Note: the PDK is modified. The flow below ran on ASAP7 with modified .lib files, in which the cells' delays, pin capacitances and power were randomly rescaled. The results are therefore not those of the original ASAP7. The other PDK files (.lef, .gds, wire RC) are unchanged.

File: src/rtl/dmem_access_ctrl_pkg.sv
// Shared encodings for the data-memory access controller: access sizes,
// controller FSM states and arbitration grant identifiers.
package dmem_access_ctrl_pkg;

    // CPU access size encodings (2'b11 is illegal)
    localparam logic [1:0] SZ_B = 2'b00;
    localparam logic [1:0] SZ_H = 2'b01;
    localparam logic [1:0] SZ_W = 2'b10;

    typedef enum logic [1:0] {
        IDLE   = 2'd0,
        ACCESS = 2'd1,
        RESP   = 2'd2
    } state_t;

    typedef enum logic {
        GNT_CPU = 1'b0,
        GNT_PDU = 1'b1
    } grant_t;

endpackage

File: src/rtl/dmem_access_ctrl_lane_align.sv
// Byte-lane steering between a 32-bit memory word and a right-aligned
// CPU operand: load extraction with sign/zero extension, store merge of
// the addressed lanes into the current word, and alignment checking.
module dmem_lane_align
    import dmem_access_ctrl_pkg::*;
(
    input  logic [1:0]  size,
    input  logic [1:0]  offset,
    input  logic        is_unsigned,
    input  logic [31:0] rdata,
    input  logic [31:0] wdata,
    output logic [31:0] load_data,
    output logic [31:0] store_word,
    output logic        misaligned
);

    logic [7:0]  byte_val;
    logic [15:0] half_val;
    logic [4:0]  byte_shift;
    logic [4:0]  half_shift;

    assign byte_shift = {offset, 3'b000};
    assign half_shift = {offset[1], 4'b0000};

    // Select lanes for the addressed size and build both load and store results
    always_comb begin
        // NOTE: every output of a combinational block gets a default first so no path infers a latch.
        misaligned = 1'b0;
        load_data  = rdata;
        store_word = rdata;
        byte_val   = rdata[byte_shift +: 8];
        half_val   = rdata[half_shift +: 16];
        case (size)
            SZ_B: begin
                load_data = is_unsigned ? {24'h0, byte_val} : {{24{byte_val[7]}}, byte_val};
                store_word[byte_shift +: 8] = wdata[7:0];
            end
            SZ_H: begin
                misaligned = offset[0];
                load_data  = is_unsigned ? {16'h0, half_val} : {{16{half_val[15]}}, half_val};
                store_word[half_shift +: 16] = wdata[15:0];
            end
            SZ_W: begin
                misaligned = (offset != 2'b00);
                load_data  = rdata;
                store_word = wdata;
            end
            default: begin
                misaligned = 1'b1;
            end
        endcase
    end

endmodule

File: src/rtl/dmem_access_ctrl.sv
// Data-memory access controller: owns the single memory port, arbitrates
// CPU vs PDU with alternating priority on conflict, and runs each access
// through IDLE -> ACCESS -> RESP (one access every three cycles).
module dmem_access_ctrl
    import dmem_access_ctrl_pkg::*;
#(
    parameter int DEPTH = 10
) (
    input  logic             clk,
    input  logic             rst,
    input  logic             cpu_req,
    input  logic             cpu_we,
    input  logic [31:0]      cpu_addr,
    input  logic [1:0]       cpu_size,
    input  logic             cpu_unsigned,
    input  logic [31:0]      cpu_wdata,
    output logic [31:0]      cpu_rdata,
    output logic             cpu_ack,
    output logic             cpu_ale,
    input  logic             pdu_req,
    input  logic             pdu_we,
    input  logic [DEPTH-1:0] pdu_addr,
    input  logic [31:0]      pdu_wdata,
    output logic [31:0]      pdu_rdata,
    output logic             pdu_ack,
    output logic [DEPTH-1:0] mem_addr,
    input  logic [31:0]      mem_rdata,
    output logic [31:0]      mem_wdata,
    output logic             mem_we
);

    state_t      state;
    state_t      state_nx;
    grant_t      grant;        // also serves as last_grant for arbitration
    logic        pick_pdu;
    logic        start;

    // Latched request fields; PDU requests are latched as aligned full words
    logic        lat_we;
    logic [1:0]  lat_size;
    logic [1:0]  lat_off;
    logic        lat_uns;
    logic [31:0] lat_wdata;

    logic [31:0] load_data;
    logic [31:0] store_word;
    logic        misaligned;

    // Address bits above the memory window alias and are deliberately dropped
    logic        unused_addr_hi;
    assign unused_addr_hi = ^cpu_addr[31:DEPTH+2];

    // On conflict the requester that did not win last time is served
    assign start    = cpu_req || pdu_req;
    assign pick_pdu = pdu_req && (!cpu_req || (grant == GNT_CPU));

    dmem_lane_align u_lane_align (
        .size        (lat_size),
        .offset      (lat_off),
        .is_unsigned (lat_uns),
        .rdata       (mem_rdata),
        .wdata       (lat_wdata),
        .load_data   (load_data),
        .store_word  (store_word),
        .misaligned  (misaligned)
    );

    // FSM state register
    always_ff @(posedge clk) begin
        // NOTE: sequential state uses non-blocking assignments so every flop samples pre-edge values.
        if (rst) begin
            state <= IDLE;
        end else begin
            state <= state_nx;
        end
    end

    // FSM next-state logic; requests are only looked at in IDLE
    always_comb begin
        state_nx = state;
        case (state)
            IDLE:    if (start) state_nx = ACCESS;
            ACCESS:  state_nx = RESP;
            RESP:    state_nx = IDLE;
            default: state_nx = IDLE;
        endcase
    end

    // FSM outputs: ack pulses in RESP, memory write strobe only in ACCESS
    always_comb begin
        cpu_ack   = (state == RESP) && (grant == GNT_CPU);
        pdu_ack   = (state == RESP) && (grant == GNT_PDU);
        mem_we    = (state == ACCESS) && lat_we && !misaligned && !rst;
        mem_wdata = ((state == ACCESS) && lat_we) ? store_word : 32'h0;
    end

    // Grant latch: capture the winning request and its memory word address
    always_ff @(posedge clk) begin
        if (rst) begin
            grant     <= GNT_CPU;
            mem_addr  <= '0;
            lat_we    <= 1'b0;
            lat_size  <= SZ_B;
            lat_off   <= 2'b00;
            lat_uns   <= 1'b0;
            lat_wdata <= 32'h0;
        end else if ((state == IDLE) && start) begin
            if (pick_pdu) begin
                grant     <= GNT_PDU;
                mem_addr  <= pdu_addr;
                lat_we    <= pdu_we;
                lat_size  <= SZ_W;
                lat_off   <= 2'b00;
                lat_uns   <= 1'b0;
                lat_wdata <= pdu_wdata;
            end else begin
                grant     <= GNT_CPU;
                mem_addr  <= cpu_addr[DEPTH+1:2];
                lat_we    <= cpu_we;
                lat_size  <= cpu_size;
                lat_off   <= cpu_addr[1:0];
                lat_uns   <= cpu_unsigned;
                lat_wdata <= cpu_wdata;
            end
        end
    end

    // Response registers: loaded during ACCESS, presented with the ack in RESP
    always_ff @(posedge clk) begin
        if (rst) begin
            cpu_rdata <= 32'h0;
            cpu_ale   <= 1'b0;
            pdu_rdata <= 32'h0;
        end else if (state == ACCESS) begin
            if (grant == GNT_CPU) begin
                cpu_ale <= misaligned;
                if (misaligned) begin
                    cpu_rdata <= 32'h0;
                end else if (!lat_we) begin
                    cpu_rdata <= load_data;
                end
            end else if (!lat_we) begin
                pdu_rdata <= mem_rdata;
            end
        end
    end

endmodule

File: config.mk
export PLATFORM = asap7
export DESIGN_NAME = dmem_access_ctrl
export DESIGN_NICKNAME = d
export VERILOG_FILES = /design/src/rtl/dmem_access_ctrl_pkg.sv /design/src/rtl/dmem_access_ctrl_lane_align.sv /design/src/rtl/dmem_access_ctrl.sv
export SDC_FILE = /design/constraint.sdc
export NUM_CORES = 1
export LEC_CHECK = 0
export BUFFER_PORTS_ARGS = -buffer_cell BUFx2_ASAP7_75t_R
export CAP_MARGIN = 20
export CORE_MARGIN = 2.5
export CORE_UTILIZATION = 35
export CORNER = TC
export DETAILED_ROUTE_END_ITERATION = 10
export MAX_ROUTING_LAYER = M5
export PLACE_DENSITY = 0.66
export SYNTH_ARGS = -nofsm -noshare
export SYNTH_HDL_FRONTEND = slang
export SYNTH_SLANG_ARGS = --single-unit
export TC_NLDM_LIB_FILES = /design/modified/asap7sc7p5t_AO_RVT_TT_nldm_211120.lib /design/modified/asap7sc7p5t_INVBUF_RVT_TT_nldm_220122.lib /design/modified/asap7sc7p5t_OA_RVT_TT_nldm_211120.lib /design/modified/asap7sc7p5t_SIMPLE_RVT_TT_nldm_211120.lib /design/modified/asap7sc7p5t_SEQ_RVT_TT_nldm_220123.lib
File: constraint.sdc
# times in ps, capacitances in fF
create_clock -name clk -period 210 [get_ports clk]
set_input_delay 10.5 -clock clk [delete_from_list [all_inputs] [get_ports clk]]
set_output_delay 10.5 -clock clk [all_outputs]
set_load 0.5 [all_outputs]
File: asap7_excerpts/config.mk
# From asap7/config.mk (excerpt)
# A value set with ?= is a default, which the design's own settings replace.
export DONT_USE_CELLS          = *x1p*_ASAP7* *xp*_ASAP7*
export DONT_USE_CELLS          += SDF* ICG*
export PLACE_DENSITY ?= 0.60
export MIN_ROUTING_LAYER       ?= M2
export MIN_CLK_ROUTING_LAYER   ?= M4
export MAX_ROUTING_LAYER       ?= M7
File: asap7_excerpts/tech.lef
# From asap7/lef/asap7_tech_1x_201209.lef (excerpt)
LAYER M1
  TYPE ROUTING ;
  DIRECTION VERTICAL ;
  PITCH 0.036 ;
  WIDTH 0.018 ;
END M1
LAYER M2
  TYPE ROUTING ;
  DIRECTION HORIZONTAL ;
  WIDTH 0.018 ;
  PITCH 0.045 0.036 ;
END M2
LAYER M3
  TYPE ROUTING ;
  DIRECTION VERTICAL ;
  PITCH 0.036 ;
  WIDTH 0.018 ;
END M3
LAYER M4
  TYPE ROUTING ;
  DIRECTION HORIZONTAL ;
  PITCH 0.048 ;
  WIDTH 0.024 ;
END M4
LAYER M5
  TYPE ROUTING ;
  DIRECTION VERTICAL ;
  PITCH 0.048 ;
  WIDTH 0.024 ;
END M5
LAYER M6
  TYPE ROUTING ;
  DIRECTION HORIZONTAL ;
  PITCH 0.064 ;
  WIDTH 0.032 ;
END M6
LAYER M7
  TYPE ROUTING ;
  DIRECTION VERTICAL ;
  PITCH 0.064 ;
  WIDTH 0.032 ;
  TYPE ROUTING ;
  DIRECTION VERTICAL ;
END M7
# From asap7/lef/asap7sc7p5t_28_R_1x_220121a.lef (excerpt)
SITE asap7sc7p5t
  CLASS CORE ;
  SIZE 0.054 BY 0.270 ;
END asap7sc7p5t
File: asap7_excerpts/setRC.tcl
# From asap7/setRC.tcl (excerpt)
# kohm/um and fF/um, for estimates until the routed wires are extracted.
set_layer_rc -layer M2 -resistance 4.62311E-02 -capacitance 1.84542E-01
set_layer_rc -layer M3 -resistance 3.63251E-02 -capacitance 1.53955E-01
set_layer_rc -layer M4 -resistance 2.03083E-02 -capacitance 1.89434E-01
set_layer_rc -layer M5 -resistance 1.93005E-02 -capacitance 1.71593E-01
set_layer_rc -layer M6 -resistance 1.18619E-02 -capacitance 1.76146E-01
set_layer_rc -layer M7 -resistance 1.25311E-02 -capacitance 1.47030E-01
set_wire_rc -signal -resistance 3.23151E-02 -capacitance 1.73323E-01
set_wire_rc -clock -resistance 5.13971E-02 -capacitance 1.44549E-01
File: asap7_excerpts/modified/cells.lib
/* modified .lib: these are not the original PDK's values */
/* An excerpt, not the whole library; the values are the modified ones that the flow read. It holds,
   for a selection of cell families, the type with the most instances after synthesis of the first
   run. Some cells of the worst setup path after synthesis of the first run are included. Some of
   that path's arcs have their delay table, with only the index points near the path's slews and
   loads. Where several tables fit an arc's edges, the slowest sets its delay; tables that set no
   delay on this path are left out. Further tables are examples, with their first few index points
   only. All files have the units and conditions of the first. Everything else is left out. */
/* /design/modified/asap7sc7p5t_AO_RVT_TT_nldm_211120.lib (modified) */
library (asap7sc7p5t_AO_RVT_TT_nldm_211120) {
  delay_model : table_lookup;
  capacitive_load_unit (1,ff);
  leakage_power_unit : "1pW";
  time_unit : "1ps";
  voltage_unit : "1V";
  nom_voltage : 0.7;
  lu_table_template (delay_template_7x7_x1) {
    variable_1 : input_net_transition;
    variable_2 : total_output_net_capacitance;
  }
  cell (AO21x1_ASAP7_75t_R) {
    area : 0.08748;
    leakage_power () {
      value : 347.012;
    }
    pin (Y) {
      direction : output;
      function : "(A1 * A2) + (B)";
      timing () {
        related_pin : "A1";
        timing_sense : positive_unate;
        timing_type : combinational;
        cell_rise (delay_template_7x7_x1) {
          index_1 ("5, 10, 20");
          index_2 ("0.72, 1.44");
          values ( \
            "10.602, 12.6828", \
            "11.3064, 13.3863", \
            "12.6004, 14.6825" \
          );
        }
      }
    }
    pin (A1) {
      direction : input;
      capacitance : 0.567145;
      rise_capacitance : 0.567145;
      fall_capacitance : 0.558429;
    }
    pin (A2) {
      direction : input;
      capacitance : 0.58142;
      rise_capacitance : 0.58142;
      fall_capacitance : 0.581002;
    }
    pin (B) {
      direction : input;
      capacitance : 0.582152;
      rise_capacitance : 0.5758;
      fall_capacitance : 0.582152;
    }
  }
}
/* /design/modified/asap7sc7p5t_INVBUF_RVT_TT_nldm_220122.lib (modified) */
library (asap7sc7p5t_INVBUF_RVT_TT_nldm_211120) {
  lu_table_template (delay_template_7x7_x1) {
    variable_1 : input_net_transition;
    variable_2 : total_output_net_capacitance;
  }
  power_lut_template (power_template_7x7_x1) {
    variable_1 : input_transition_time;
    variable_2 : total_output_net_capacitance;
  }
  cell (BUFx2_ASAP7_75t_R) {
    area : 0.0729;
    leakage_power () {
      value : 377.9;
    }
    pin (Y) {
      direction : output;
      function : "A";
      internal_power () {
        related_pin : "A";
        rise_power (power_template_7x7_x1) {
          index_1 ("5, 10, 20");
          index_2 ("1.44, 2.88, 5.76");
          values ( \
            "0.189434, 0.198493, 0.206674", \
            "0.185461, 0.193768, 0.203032", \
            "0.177191, 0.182494, 0.188442" \
          );
        }
      }
    }
    pin (A) {
      direction : input;
      capacitance : 0.560993;
      rise_capacitance : 0.560993;
      fall_capacitance : 0.560941;
    }
  }
  cell (BUFx6f_ASAP7_75t_R) {
    area : 0.1458;
    pin (Y) {
      direction : output;
      function : "A";
      timing () {
        related_pin : "A";
        timing_sense : positive_unate;
        timing_type : combinational;
        cell_rise (delay_template_7x7_x1) {
          index_1 ("20, 40");
          index_2 ("2.88, 5.76, 11.52");
          values ( \
            "10.4545, 11.7301, 13.9777", \
            "13.0965, 14.4111, 16.6834" \
          );
        }
      }
    }
    pin (A) {
      direction : input;
      capacitance : 1.26301;
      rise_capacitance : 1.26177;
      fall_capacitance : 1.26301;
    }
  }
  cell (INVx1_ASAP7_75t_R) {
    area : 0.04374;
    leakage_power () {
      value : 90.5511;
    }
    pin (Y) {
      direction : output;
      function : "!A";
      timing () {
        related_pin : "A";
        timing_sense : negative_unate;
        timing_type : combinational;
        cell_rise (delay_template_7x7_x1) {
          index_1 ("5, 10");
          index_2 ("0.72, 1.44");
          values ( \
            "4.3515, 6.19999", \
            "5.4806, 7.31802" \
          );
        }
      }
    }
    pin (A) {
      direction : input;
      capacitance : 0.539337;
      rise_capacitance : 0.539337;
      fall_capacitance : 0.539093;
    }
  }
}
/* /design/modified/asap7sc7p5t_OA_RVT_TT_nldm_211120.lib (modified) */
library (asap7sc7p5t_OA_RVT_TT_nldm_211120) {
  lu_table_template (delay_template_7x7_x1) {
    variable_1 : input_net_transition;
    variable_2 : total_output_net_capacitance;
  }
  power_lut_template (power_template_7x7_x1) {
    variable_1 : input_transition_time;
    variable_2 : total_output_net_capacitance;
  }
  cell (OA211x2_ASAP7_75t_R) {
    area : 0.11664;
    leakage_power () {
      value : 435.726;
    }
    pin (Y) {
      direction : output;
      function : "(A1 * B * C) + (A2 * B * C)";
      timing () {
        related_pin : "A1";
        timing_sense : positive_unate;
        timing_type : combinational;
        cell_rise (delay_template_7x7_x1) {
          index_1 ("5, 10, 20");
          index_2 ("1.44, 2.88");
          values ( \
            "26.3097, 30.4967", \
            "27.7188, 31.9112", \
            "30.8142, 34.9913" \
          );
        }
      }
      timing () {
        related_pin : "B";
        timing_sense : positive_unate;
        timing_type : combinational;
        when : "(A1 * A2 * C)";
        cell_fall (delay_template_7x7_x1) {
          index_1 ("5, 10, 20");
          index_2 ("1.44, 2.88");
          values ( \
            "35.4409, 39.4901", \
            "37.2038, 41.2869", \
            "40.5372, 44.6006" \
          );
        }
      }
      internal_power () {
        related_pin : "C";
        when : "(!A1 * A2 * B)";
        rise_power (power_template_7x7_x1) {
          index_1 ("5, 10, 20");
          index_2 ("1.44, 2.88, 5.76");
          values ( \
            "0.20617, 0.212942, 0.221594", \
            "0.20401, 0.210935, 0.220182", \
            "0.202472, 0.208866, 0.217557" \
          );
        }
      }
    }
    pin (A1) {
      direction : input;
      capacitance : 0.395355;
      rise_capacitance : 0.39133;
      fall_capacitance : 0.395355;
    }
    pin (A2) {
      direction : input;
      capacitance : 0.418695;
      rise_capacitance : 0.418487;
      fall_capacitance : 0.418695;
    }
    pin (B) {
      direction : input;
      capacitance : 0.318988;
      rise_capacitance : 0.318988;
      fall_capacitance : 0.313915;
    }
    pin (C) {
      direction : input;
      capacitance : 0.327608;
      rise_capacitance : 0.327608;
      fall_capacitance : 0.320643;
    }
  }
}
/* /design/modified/asap7sc7p5t_SIMPLE_RVT_TT_nldm_211120.lib (modified) */
library (asap7sc7p5t_SIMPLE_RVT_TT_nldm_211120) {
  lu_table_template (delay_template_7x7_x1) {
    variable_1 : input_net_transition;
    variable_2 : total_output_net_capacitance;
  }
  cell (AND2x2_ASAP7_75t_R) {
    area : 0.08748;
    leakage_power () {
      value : 236.662;
    }
    pin (Y) {
      direction : output;
      function : "(A * B)";
      timing () {
        related_pin : "A";
        timing_sense : positive_unate;
        timing_type : combinational;
        cell_rise (delay_template_7x7_x1) {
          index_1 ("5, 10, 20");
          index_2 ("1.44, 2.88");
          values ( \
            "10.7919, 12.7819", \
            "11.4646, 13.4486", \
            "12.7467, 14.7273" \
          );
        }
      }
    }
    pin (A) {
      direction : input;
      capacitance : 0.391494;
      rise_capacitance : 0.391494;
      fall_capacitance : 0.380783;
    }
    pin (B) {
      direction : input;
      capacitance : 0.426321;
      rise_capacitance : 0.42608;
      fall_capacitance : 0.426321;
    }
  }
  cell (NAND2x1_ASAP7_75t_R) {
    area : 0.08748;
    leakage_power () {
      value : 135.941;
    }
    pin (Y) {
      direction : output;
      function : "(!A) + (!B)";
      timing () {
        related_pin : "B";
        timing_sense : negative_unate;
        timing_type : combinational;
        cell_fall (delay_template_7x7_x1) {
          index_1 ("20, 40");
          index_2 ("0.72, 1.44");
          values ( \
            "9.09206, 11.6668", \
            "11.4843, 15.0403" \
          );
        }
      }
    }
    pin (A) {
      direction : input;
      capacitance : 0.891165;
      rise_capacitance : 0.891165;
      fall_capacitance : 0.858574;
    }
    pin (B) {
      direction : input;
      capacitance : 0.891298;
      rise_capacitance : 0.889959;
      fall_capacitance : 0.891298;
    }
  }
  cell (NOR2x1_ASAP7_75t_R) {
    area : 0.08748;
    leakage_power () {
      value : 132.121;
    }
    pin (Y) {
      direction : output;
      function : "(!A * !B)";
    }
    pin (A) {
      direction : input;
      capacitance : 0.741006;
      rise_capacitance : 0.71317;
      fall_capacitance : 0.741006;
    }
    pin (B) {
      direction : input;
      capacitance : 0.752713;
      rise_capacitance : 0.752713;
      fall_capacitance : 0.750885;
    }
  }
  cell (NOR3x2_ASAP7_75t_R) {
    area : 0.2916;
    pin (Y) {
      direction : output;
      function : "(!A * !B * !C)";
      timing () {
        related_pin : "B";
        timing_sense : negative_unate;
        timing_type : combinational;
        cell_rise (delay_template_7x7_x1) {
          index_1 ("10, 20, 40");
          index_2 ("1.44, 2.88, 5.76");
          values ( \
            "11.7458, 14.3908, 19.5982", \
            "13.8932, 16.7708, 22.0131", \
            "16.7203, 20.1675, 26.2809" \
          );
        }
      }
    }
    pin (A) {
      direction : input;
      capacitance : 1.97051;
      rise_capacitance : 1.97051;
      fall_capacitance : 1.96471;
    }
    pin (B) {
      direction : input;
      capacitance : 1.92706;
      rise_capacitance : 1.85164;
      fall_capacitance : 1.92706;
    }
    pin (C) {
      direction : input;
      capacitance : 1.77769;
      rise_capacitance : 1.694;
      fall_capacitance : 1.77769;
    }
  }
  cell (OR3x1_ASAP7_75t_R) {
    area : 0.08748;
    leakage_power () {
      value : 167.937;
    }
    pin (Y) {
      direction : output;
      function : "(A) + (B) + (C)";
      timing () {
        related_pin : "A";
        timing_sense : positive_unate;
        timing_type : combinational;
        cell_rise (delay_template_7x7_x1) {
          index_1 ("5, 10");
          index_2 ("0.72, 1.44");
          values ( \
            "7.31759, 9.00075", \
            "8.23922, 9.9192" \
          );
        }
      }
    }
    pin (A) {
      direction : input;
      capacitance : 0.573764;
      rise_capacitance : 0.573764;
      fall_capacitance : 0.57173;
    }
    pin (B) {
      direction : input;
      capacitance : 0.53647;
      rise_capacitance : 0.525491;
      fall_capacitance : 0.53647;
    }
    pin (C) {
      direction : input;
      capacitance : 0.536748;
      rise_capacitance : 0.524744;
      fall_capacitance : 0.536748;
    }
  }
}
/* /design/modified/asap7sc7p5t_SEQ_RVT_TT_nldm_220123.lib (modified) */
library (asap7sc7p5t_SEQ_RVT_TT_nldm_220123) {
  lu_table_template (delay_template_7x7) {
    variable_1 : input_net_transition;
    variable_2 : total_output_net_capacitance;
  }
  power_lut_template (passive_power_template_7x1) {
    variable_1 : input_transition_time;
  }
  cell (DFFHQNx1_ASAP7_75t_R) {
    area : 0.2916;
    leakage_power () {
      value : 307.848;
    }
    pin (QN) {
      direction : output;
      function : "IQN";
      timing () {
        related_pin : "CLK";
        timing_sense : non_unate;
        timing_type : rising_edge;
        cell_rise (delay_template_7x7) {
          index_1 ("5, 10");
          index_2 ("1.44, 2.88, 5.76, 11.52");
          values ( \
            "39.3365, 45.3681, 55.4819, 73.4443", \
            "40.6522, 46.6851, 56.7975, 74.76" \
          );
        }
      }
    }
    pin (CLK) {
      direction : input;
      capacitance : 0.403526;
      rise_capacitance : 0.403297;
      fall_capacitance : 0.403526;
      internal_power () {
        when : "(!D * !QN)";
        fall_power (passive_power_template_7x1) {
          index_1 ("5, 10, 20");
          values ( \
            "0.671389, 0.667374, 0.660472" \
          );
        }
      }
    }
    pin (D) {
      direction : input;
      capacitance : 0.474999;
      rise_capacitance : 0.474999;
      fall_capacitance : 0.47235;
    }
    ff (IQN,IQNN) {
      clocked_on : "CLK";
      next_state : "!D";
    }
  }
}
The following results are with the modified .lib, not the original.
-- The excerpt's cells in the synthesized netlist of the first run
- instances and area (library cell ; count ; area (µm²)):
    BUFx2 ; 147 ; 10.716
    DFFHQNx1 ; 116 ; 33.826
    OA211x2 ; 113 ; 13.180
    NAND2x1 ; 98 ; 8.573
    INVx1 ; 96 ; 4.199
    AND2x2 ; 90 ; 7.873
    AO21x1 ; 72 ; 6.299
    OR3x1 ; 22 ; 1.925
    NOR2x1 ; 19 ; 1.662
    BUFx6f ; 3 ; 0.437
    NOR3x2 ; 1 ; 0.292
    other types (17) ; 141 ; 17.219
    all cells ; 918 ; 106.201

-- Slew, load and delay along the worst setup path after synthesis of the first run
OpenSTA, ideal clock, no wires.
- path kind: reg2reg
- launch clock arrival: 0.0 ps
- arc by arc (library cell ; pins ; edges ; input slew (ps) ; fanout ; load (fF) ; cell delay (ps) ; output arrival (ps)):
    DFFHQNx1 ; CLK -> QN ; rise -> rise ; 0.0 ; 6 ; 3.76 ; 47.1 ; 47.1
    NAND2x1 ; B -> Y ; rise -> fall ; 33.7 ; 1 ; 0.31 ; 8.9 ; 56.0
    OA211x2 ; B -> Y ; fall -> fall ; 10.0 ; 2 ; 2.67 ; 40.7 ; 96.7
    NOR3x2 ; B -> Y ; fall -> rise ; 20.0 ; 6 ; 4.09 ; 19.0 ; 115.7
    BUFx6f ; A -> Y ; rise -> rise ; 25.3 ; 10 ; 5.20 ; 12.2 ; 127.9
    OA211x2 ; A1 -> Y ; rise -> rise ; 6.5 ; 1 ; 0.47 ; 23.9 ; 151.8
    OA21x2 ; A2 -> Y ; rise -> rise ; 10.3 ; 1 ; 0.48 ; 19.8 ; 171.6
- arrival: 171.6 ps
- required time: 197.1 ps
- slack: 25.5 ps

The following results are with the modified .lib, not the original.
==> results of run 1 <==
registers in the layout, summed over array words and instances, names as in the netlist:
signal / flops
lat_off: 2
grant: 1
cpu_rdata: 32
state: 2
pdu_rdata: 32
lat_wdata: 32
lat_we: 1
lat_size: 2
lat_uns: 1
mem_addr: 10
cpu_ale: 1
power breakdown:
| part | internal [mW] | switching, mW | leakage (nW) | total [mW] |
|---|---|---|---|---|
| clock network | 0.586 | 0.298 | 23.4 | 0.884 |
| logic | 0.317 | 0.240 | 225 | 0.557 |
| registers | 0.875 | 0.0400 | 34.7 | 0.915 |
cells in the final DEF, fill, tap and decap left out, types with 15 or more instances in the layout:
master    instances
BUFx2           245
DFFHQNx1        116
OA211x2         113
NAND2x1          97
INVx1            94
AND2x2           89
AO21x1           70
BUFx3            48
OA21x2           31
AND3x1           20
OR3x1            19
AO22x1           17
BUFx6f           17
AO32x1           16
BUFx10           16
OA222x2          15
NOR2x1           15
Yosys cell counts:
| cell type | instances | area, um2 |
|---|---|---|
| INVx1 | 96 | 4.20 |
| AO222x2 | 7 | 1.22 |
| OA211x2 | 113 | 13.2 |
| DFFHQNx1 | 116 | 33.8 |
| NAND2x2 | 1 | 0.146 |
| AO21x1 | 72 | 6.30 |
| AND2x2 | 90 | 7.87 |
| OR4x1 | 1 | 0.102 |
| BUFx6f | 3 | 0.437 |
| INVx2 | 1 | 0.0583 |
| NOR3x2 | 1 | 0.292 |
| NAND2x1 | 98 | 8.57 |
| OA21x2 | 31 | 3.16 |
| AO32x1 | 16 | 1.87 |
| AND4x1 | 2 | 0.204 |
| OR2x2 | 1 | 0.0875 |
| OA22x2 | 1 | 0.146 |
| AO22x1 | 17 | 2.23 |
| AO221x1 | 7 | 1.02 |
| OR3x1 | 22 | 1.92 |
| OAI21x1 | 4 | 0.467 |
| BUFx3 | 3 | 0.262 |
| NOR2x1 | 19 | 1.66 |
| OA222x2 | 15 | 2.62 |
| AOI211x1 | 4 | 0.700 |
| AOI21x1 | 10 | 1.17 |
| AND3x1 | 20 | 1.75 |
| BUFx2 | 147 | 10.7 |
cell families after synthesis:
| kind of cell | count (synthesis) |
|---|---|
| buffers and inverters | 250 |
| DFF | 116 |
| AOI/OAI and AO/OA | 297 |
| and+or+nand+nor | 255 |
metrics by stage:
step,hold WS [ps],total power [mW],instance area [um2],utilization
6_report,1.92,2.36,130,0.441
5_1_grt,0.0947,2.41,130,0.441
4_1_cts,0.202,2.35,128,0.435
3_5_place_dp,16.4,1.45,119,0.403
3_3_place_gp,16.2,1.45,119,0.403
2_1_floorplan,6.02,1.35,106,-
area by class of cell:
cell class | instances | area, um2 | share of cell area
flip-flops and latches | 116 | 33.8 | 0.260
clock buffers | 25 | 5.26 | 0.0404
repair buffers | 310 | 24.9 | 0.191
well taps | 126 | 3.67 | 0.0282
inverters | 97 | 4.29 | 0.0329
clock inverters | 7 | 1.08 | 0.00829
multi-input cells | 552 | 57.1 | 0.439
worst max-delay path: cells and delay by family (launching register included):
family	cells	cell delay (ps)
compound gates	3	82
buf+inv	3	30
flops	1	44
simple gates	1	7
per-layer routing:
layer	wire length, um	share of wire	global-route usage
M7	0	0	-
M6	0	0	-
M3	1490	0.44	0.146
M2	1270	0.37	0.167
M4	492	0.14	0.0465
M5	138	0.041	0.0200
how the worst max path moves through the flow:
stage	from	to	slack (ps)	depth (start not counted)
5_1_grt	lat_off[1]$_SDFFE_PP0P_	mem_wdata[18]	-15	7
3_5_place_dp	lat_off[0]$_SDFFE_PP0P_	cpu_rdata[30]$_SDFFE_PP0P_	9	5
6_report	lat_off[1]$_SDFFE_PP0P_	mem_wdata[21]	-9	7
4_1_cts	lat_off[1]$_SDFFE_PP0P_	mem_wdata[10]	-9	7
3_3_place_gp	lat_off[0]$_SDFFE_PP0P_	cpu_rdata[30]$_SDFFE_PP0P_	9	5
2_1_floorplan	lat_off[0]$_SDFFE_PP0P_	cpu_rdata[29]$_SDFFE_PP0P_	25	6
repair_timing:
item | in CTS | in global routing
resized for setup | 12 | 25
gates cloned | 0 | 1
pin swaps | 4 | 18
hold endpoints to repair | 27 | 2
setup buffers | 8 | 12
setup endpoints to repair | 31 | 32
hold buffers | 24 | 2
==> reports/metrics.csv, run 1 <==
metric,value,unit
outcome,finished with violations,
violations,negative setup slack,
synth.avg_cell_area,0.116,um2
nNetsFinal,1241,
hold_class,in -> reg,
ys_warn_count,1,
r2r_cells,8,
crit_chain,"INVx2, OA21x2, BUFx6f, NAND2x1, OA211x2, OA21x2, BUFx2",
drive_above_1_share,0.556,
gp_routability_congestion,0.601,
synth_xor_area_frac,0,
first_pass_iters,4,
grt_usage,0.101,
htree_levels,4,
placed_cells_incl_taps,1154,
setup_ws,-9.46,ps
power_density,18100,nW/um2
critical_path_peak_fanout,10,
clock_skew,2.83,ps
hold_end,cpu_rdata[10]$_SDFFE_PP0P_,
fin_cells,1233,
relSlewSlack,0.709,
slowest_delay,44,ps
ios,257,
ys_seq_elements,116,
clock_path_buffers,2,
routed_via_density,7.13,
syn-num-nets,1065,
min_path_cells,3,
cts.sinks,116,
die-area,503,um2
rr_endpoint,cpu_rdata[18]$_SDFFE_PP0P_,
maxCapViolCount,0,
period_needed,219,ps
path_clk_slew,8,ps
dp_hpwl,2.63,mm
mappedNetlistArea,106,um2
rsz0062_at_grt,true,
nFillCells,1497,
synthToLayoutAreaGrowth,22.6,%
vias,8794,
finalSetupViolations,24,
hp-start,mem_rdata[26],
cts_buffers,17,
power_leakage,283,nW
clk_latency,42,ps
first_iter_violations,275,
synth_compound_area_frac,0.321,
ir_worst_vdd,0.00670,V
cts_tree,built,
antennaDiodeCount,0,
drc,0,
drt-total-wl,3.39,mm
seq_area_frac_synth,0.319,
rows,63,
die_w,22.4,um
io_buffers,236,
synth_comb_area_leader,compound AO/OA/AOI/OAI gates,
crit_type,reg -> out,
setup_tns,-120,ps
core,295,um2
r2r_slack,5,ps
grt_pass1_vias,7800,
ctsRootBufferMaster,BUFx4,
grt_pass1_wl,4.79,mm
wire_per_inst,2.75,um
grt_overflow,0,
cp-start-kind,register,
regToRegStartpoint,lat_size[0]$_SDFFE_PP0P_,
critPathMostFrequentCell,OA21x2,
cp.arrival,209,ps
worst_slew_pin_slew,93.0,ps
ant_nets,0,
slowest_stage,DFFHQNx1,
crit_required,200,ps
start_util,0.360,
final.period_utilization,1.05,
syn-instance-count,918,
max_freq,4560,MHz
hold_viol_final,0,
die_y,22.4,um
synthSimpleGateAreaFrac,0.213,
post-place-ws,8.79,ps
worst_setup_path_end_kind,output pin,
slew_viol_final,0,
grt_max_degree,108,
synthAdderAreaFrac,0,
synth_cell_types,28,
No activity file was read; power rests on OpenSTA's default activity.
==> run 2, diff against run 1 <==
--- a/config.mk
+++ b/config.mk
@@ -7,7 +7,6 @@
 export LEC_CHECK = 0
 export BUFFER_PORTS_ARGS = -buffer_cell BUFx2_ASAP7_75t_R
 export CAP_MARGIN = 20
-export CORE_MARGIN = 2.5
 export CORE_UTILIZATION = 35
 export CORNER = TC
 export DETAILED_ROUTE_END_ITERATION = 10
The following results are with the modified .lib, not the original.
==> reports/metrics.csv, run 2 (synthesized netlist as in run 1, its figures left out) <==
metric,value,unit
outcome,finished with violations,
violations,negative setup slack,
rows,64,
cp.arrival,207,ps
r2r_cells,8,
path_clk_slew,7,ps
r2r_slack,2,ps
cp_top_family,compound AO/OA/AOI/OAI gates,
hp-start,mem_rdata[26],
die-area,377,um2
slowest_stage,DFFHQNx1,
m3_usage,0.181,
top_usage_layer,M2,
seqCellArea,33.8,um2
cts_buffers,17,
wl_m3,1.39,mm
drc,0,
die_y,19.4,um
power_density,17400,nW/um2
multi_input_area,57.0,um2
worstSetupStartpoint,lat_off[0]$_SDFFE_PP0P_,
grt_usage,0.125,
rr_endpoint,cpu_rdata[30]$_SDFFE_PP0P_,
max_freq,4590,MHz
final.period_utilization,1.04,
start_util,0.353,
nNetsFinal,1262,
hold_class,in -> reg,
synthToLayoutAreaGrowth,23.3,%
grt_max_degree,45,
dp_hpwl,2.28,mm
drt-total-wl,3.06,mm
worst_setup_path_end_kind,output pin,
cp-endpoint,mem_wdata[21],
grt_pass1_wl,4.49,mm
grt_pass1_vias,8089,
m4_length,353,um
ctsRootBufferMaster,BUFx4,
final_common_cell,BUFx2,
worst_slew_pin_slew,92.4,ps
vias,8950,
gp_routability_congestion,0.606,
crit_chain,"BUFx6f, OA21x2, BUFx6f, NAND2x1, OA211x2, OA21x2, BUFx2",
cts.sinks,116,
routed_via_density,7.13,
cp-start-kind,register,
power,2.28,mW
slew_viol_final,0,
io_buffers,236,
ant_nets,0,
maxCapViolCount,0,
relSlewSlack,0.711,
ios,257,
hold_viol_final,0,
antennaDiodeCount,0,
ir_worst_vdd,0.00553,V
first_iter_violations,231,
use_m4,0.0387,
fin_cells,1256,
power_leakage,288,nW
setup_ws,-7.91,ps
mostFrequentLayoutCells,"BUFx2 (250), DFFHQNx1 (115), OA211x2 (113)",
wire_per_inst,2.44,um
htree_levels,4,
die_w,19.4,um
reg_top3,"cpu_rdata: 32 flops, lat_wdata: 32 flops, pdu_rdata: 32 flops",
placed_cells_incl_taps,1160,
nFillCells,1574,
core,300,um2
clock_skew,5.13,ps
period_needed,218,ps
regToRegStartpoint,lat_off[1]$_SDFFE_PP0P_,
finalSetupViolations,21,
slowest_delay,43,ps
cts_tree,built,
crit_cells,7,
worst-path-buf-inv,3,
clock_path_buffers,2,
clk_latency,45,ps
first_pass_iters,5,
drive_above_1_share,0.560,
crit_type,reg -> out,
grt_use_m2,0.225,
grt_overflow,0,
drt-m2-wl,1.21,mm
rsz0062_at_grt,true,
critical_path_peak_fanout,10,
crit_required,200,ps
==> run 2: changes by cell type in the layout (fill, tap and decap cells not counted), moves of 4 or more <==
cell    change
BUFx2       +5
BUFx3      +12
BUFx6f      +4
INVx4       -4
==> run 2: through the flow <==
stage / worst slack [ps] / setup TNS (ps) / cell area, um2 / hold slack, ps / utilization
6_report: -7.91 / -73.7 / 131 / 0.558 / 0.436
5_1_grt: -14.0 / -234 / 131 / 0.0156 / 0.436
4_1_cts: -9.77 / -138 / 129 / 0.188 / 0.430
3_5_place_dp: 2.64 / 0 / 119 / 16.0 / 0.396
3_3_place_gp: 4.62 / 0 / 119 / 16.2 / 0.396
2_1_floorplan: 25.5 / 0 / 106 / 6.02 / -
==> run 2: worst min-delay path by stage <==
stage                                  to  slack, ps  depth (start not counted)
6_report       cpu_rdata[10]$_SDFFE_PP0P_        0.6                          3
5_1_grt        cpu_rdata[10]$_SDFFE_PP0P_       0.02                          3
4_1_cts         pdu_rdata[2]$_SDFFE_PP0P_        0.2                          2
3_5_place_dp         cpu_ale$_SDFFE_PP0P_         16                          2
3_3_place_gp         cpu_ale$_SDFFE_PP0P_         16                          2
2_1_floorplan        cpu_ale$_SDFFE_PP0P_          6                          1
==> run 2: area by class of cell <==
cell class,instances,area share
tap,128,0.0285
timing repair buffer,331,0.204
inverter,97,0.0333
multi-input combinational,552,0.435
sequential,116,0.258
clock buffer,26,0.0375
clock inverter,6,0.00278
==> run 2: power breakdown <==
part           switching [mW]  internal, mW  leakage (nW)
Sequential             0.0360         0.876          34.8
Combinational           0.246         0.331           233
Clock                   0.264         0.524          20.7
Total                   0.546          1.73           288
==> run 2: worst min-delay path, stage by stage <==
cell,delay [ps]
BUFx2,12
AO222x2,19
AO32x1,11
==> run 2: what timing repair did <==
item / in CTS / in global routing
endpoints found under the setup margin: 43 / 28
setup buffers: 20 / 11
cloned: 3 / 1
resized for setup: 33 / 15
endpoints found under the hold margin: 19 / 6
hold buffers: 23 / 6
pin swaps: 27 / 19
==> run 2: layer usage <==
metal	share of wire	vias to the layer above
M5	0.036	0
M6	0	0
M2	0.39	4648
M3	0.45	666
M4	0.12	135
M1	-	3501
M7	0	-
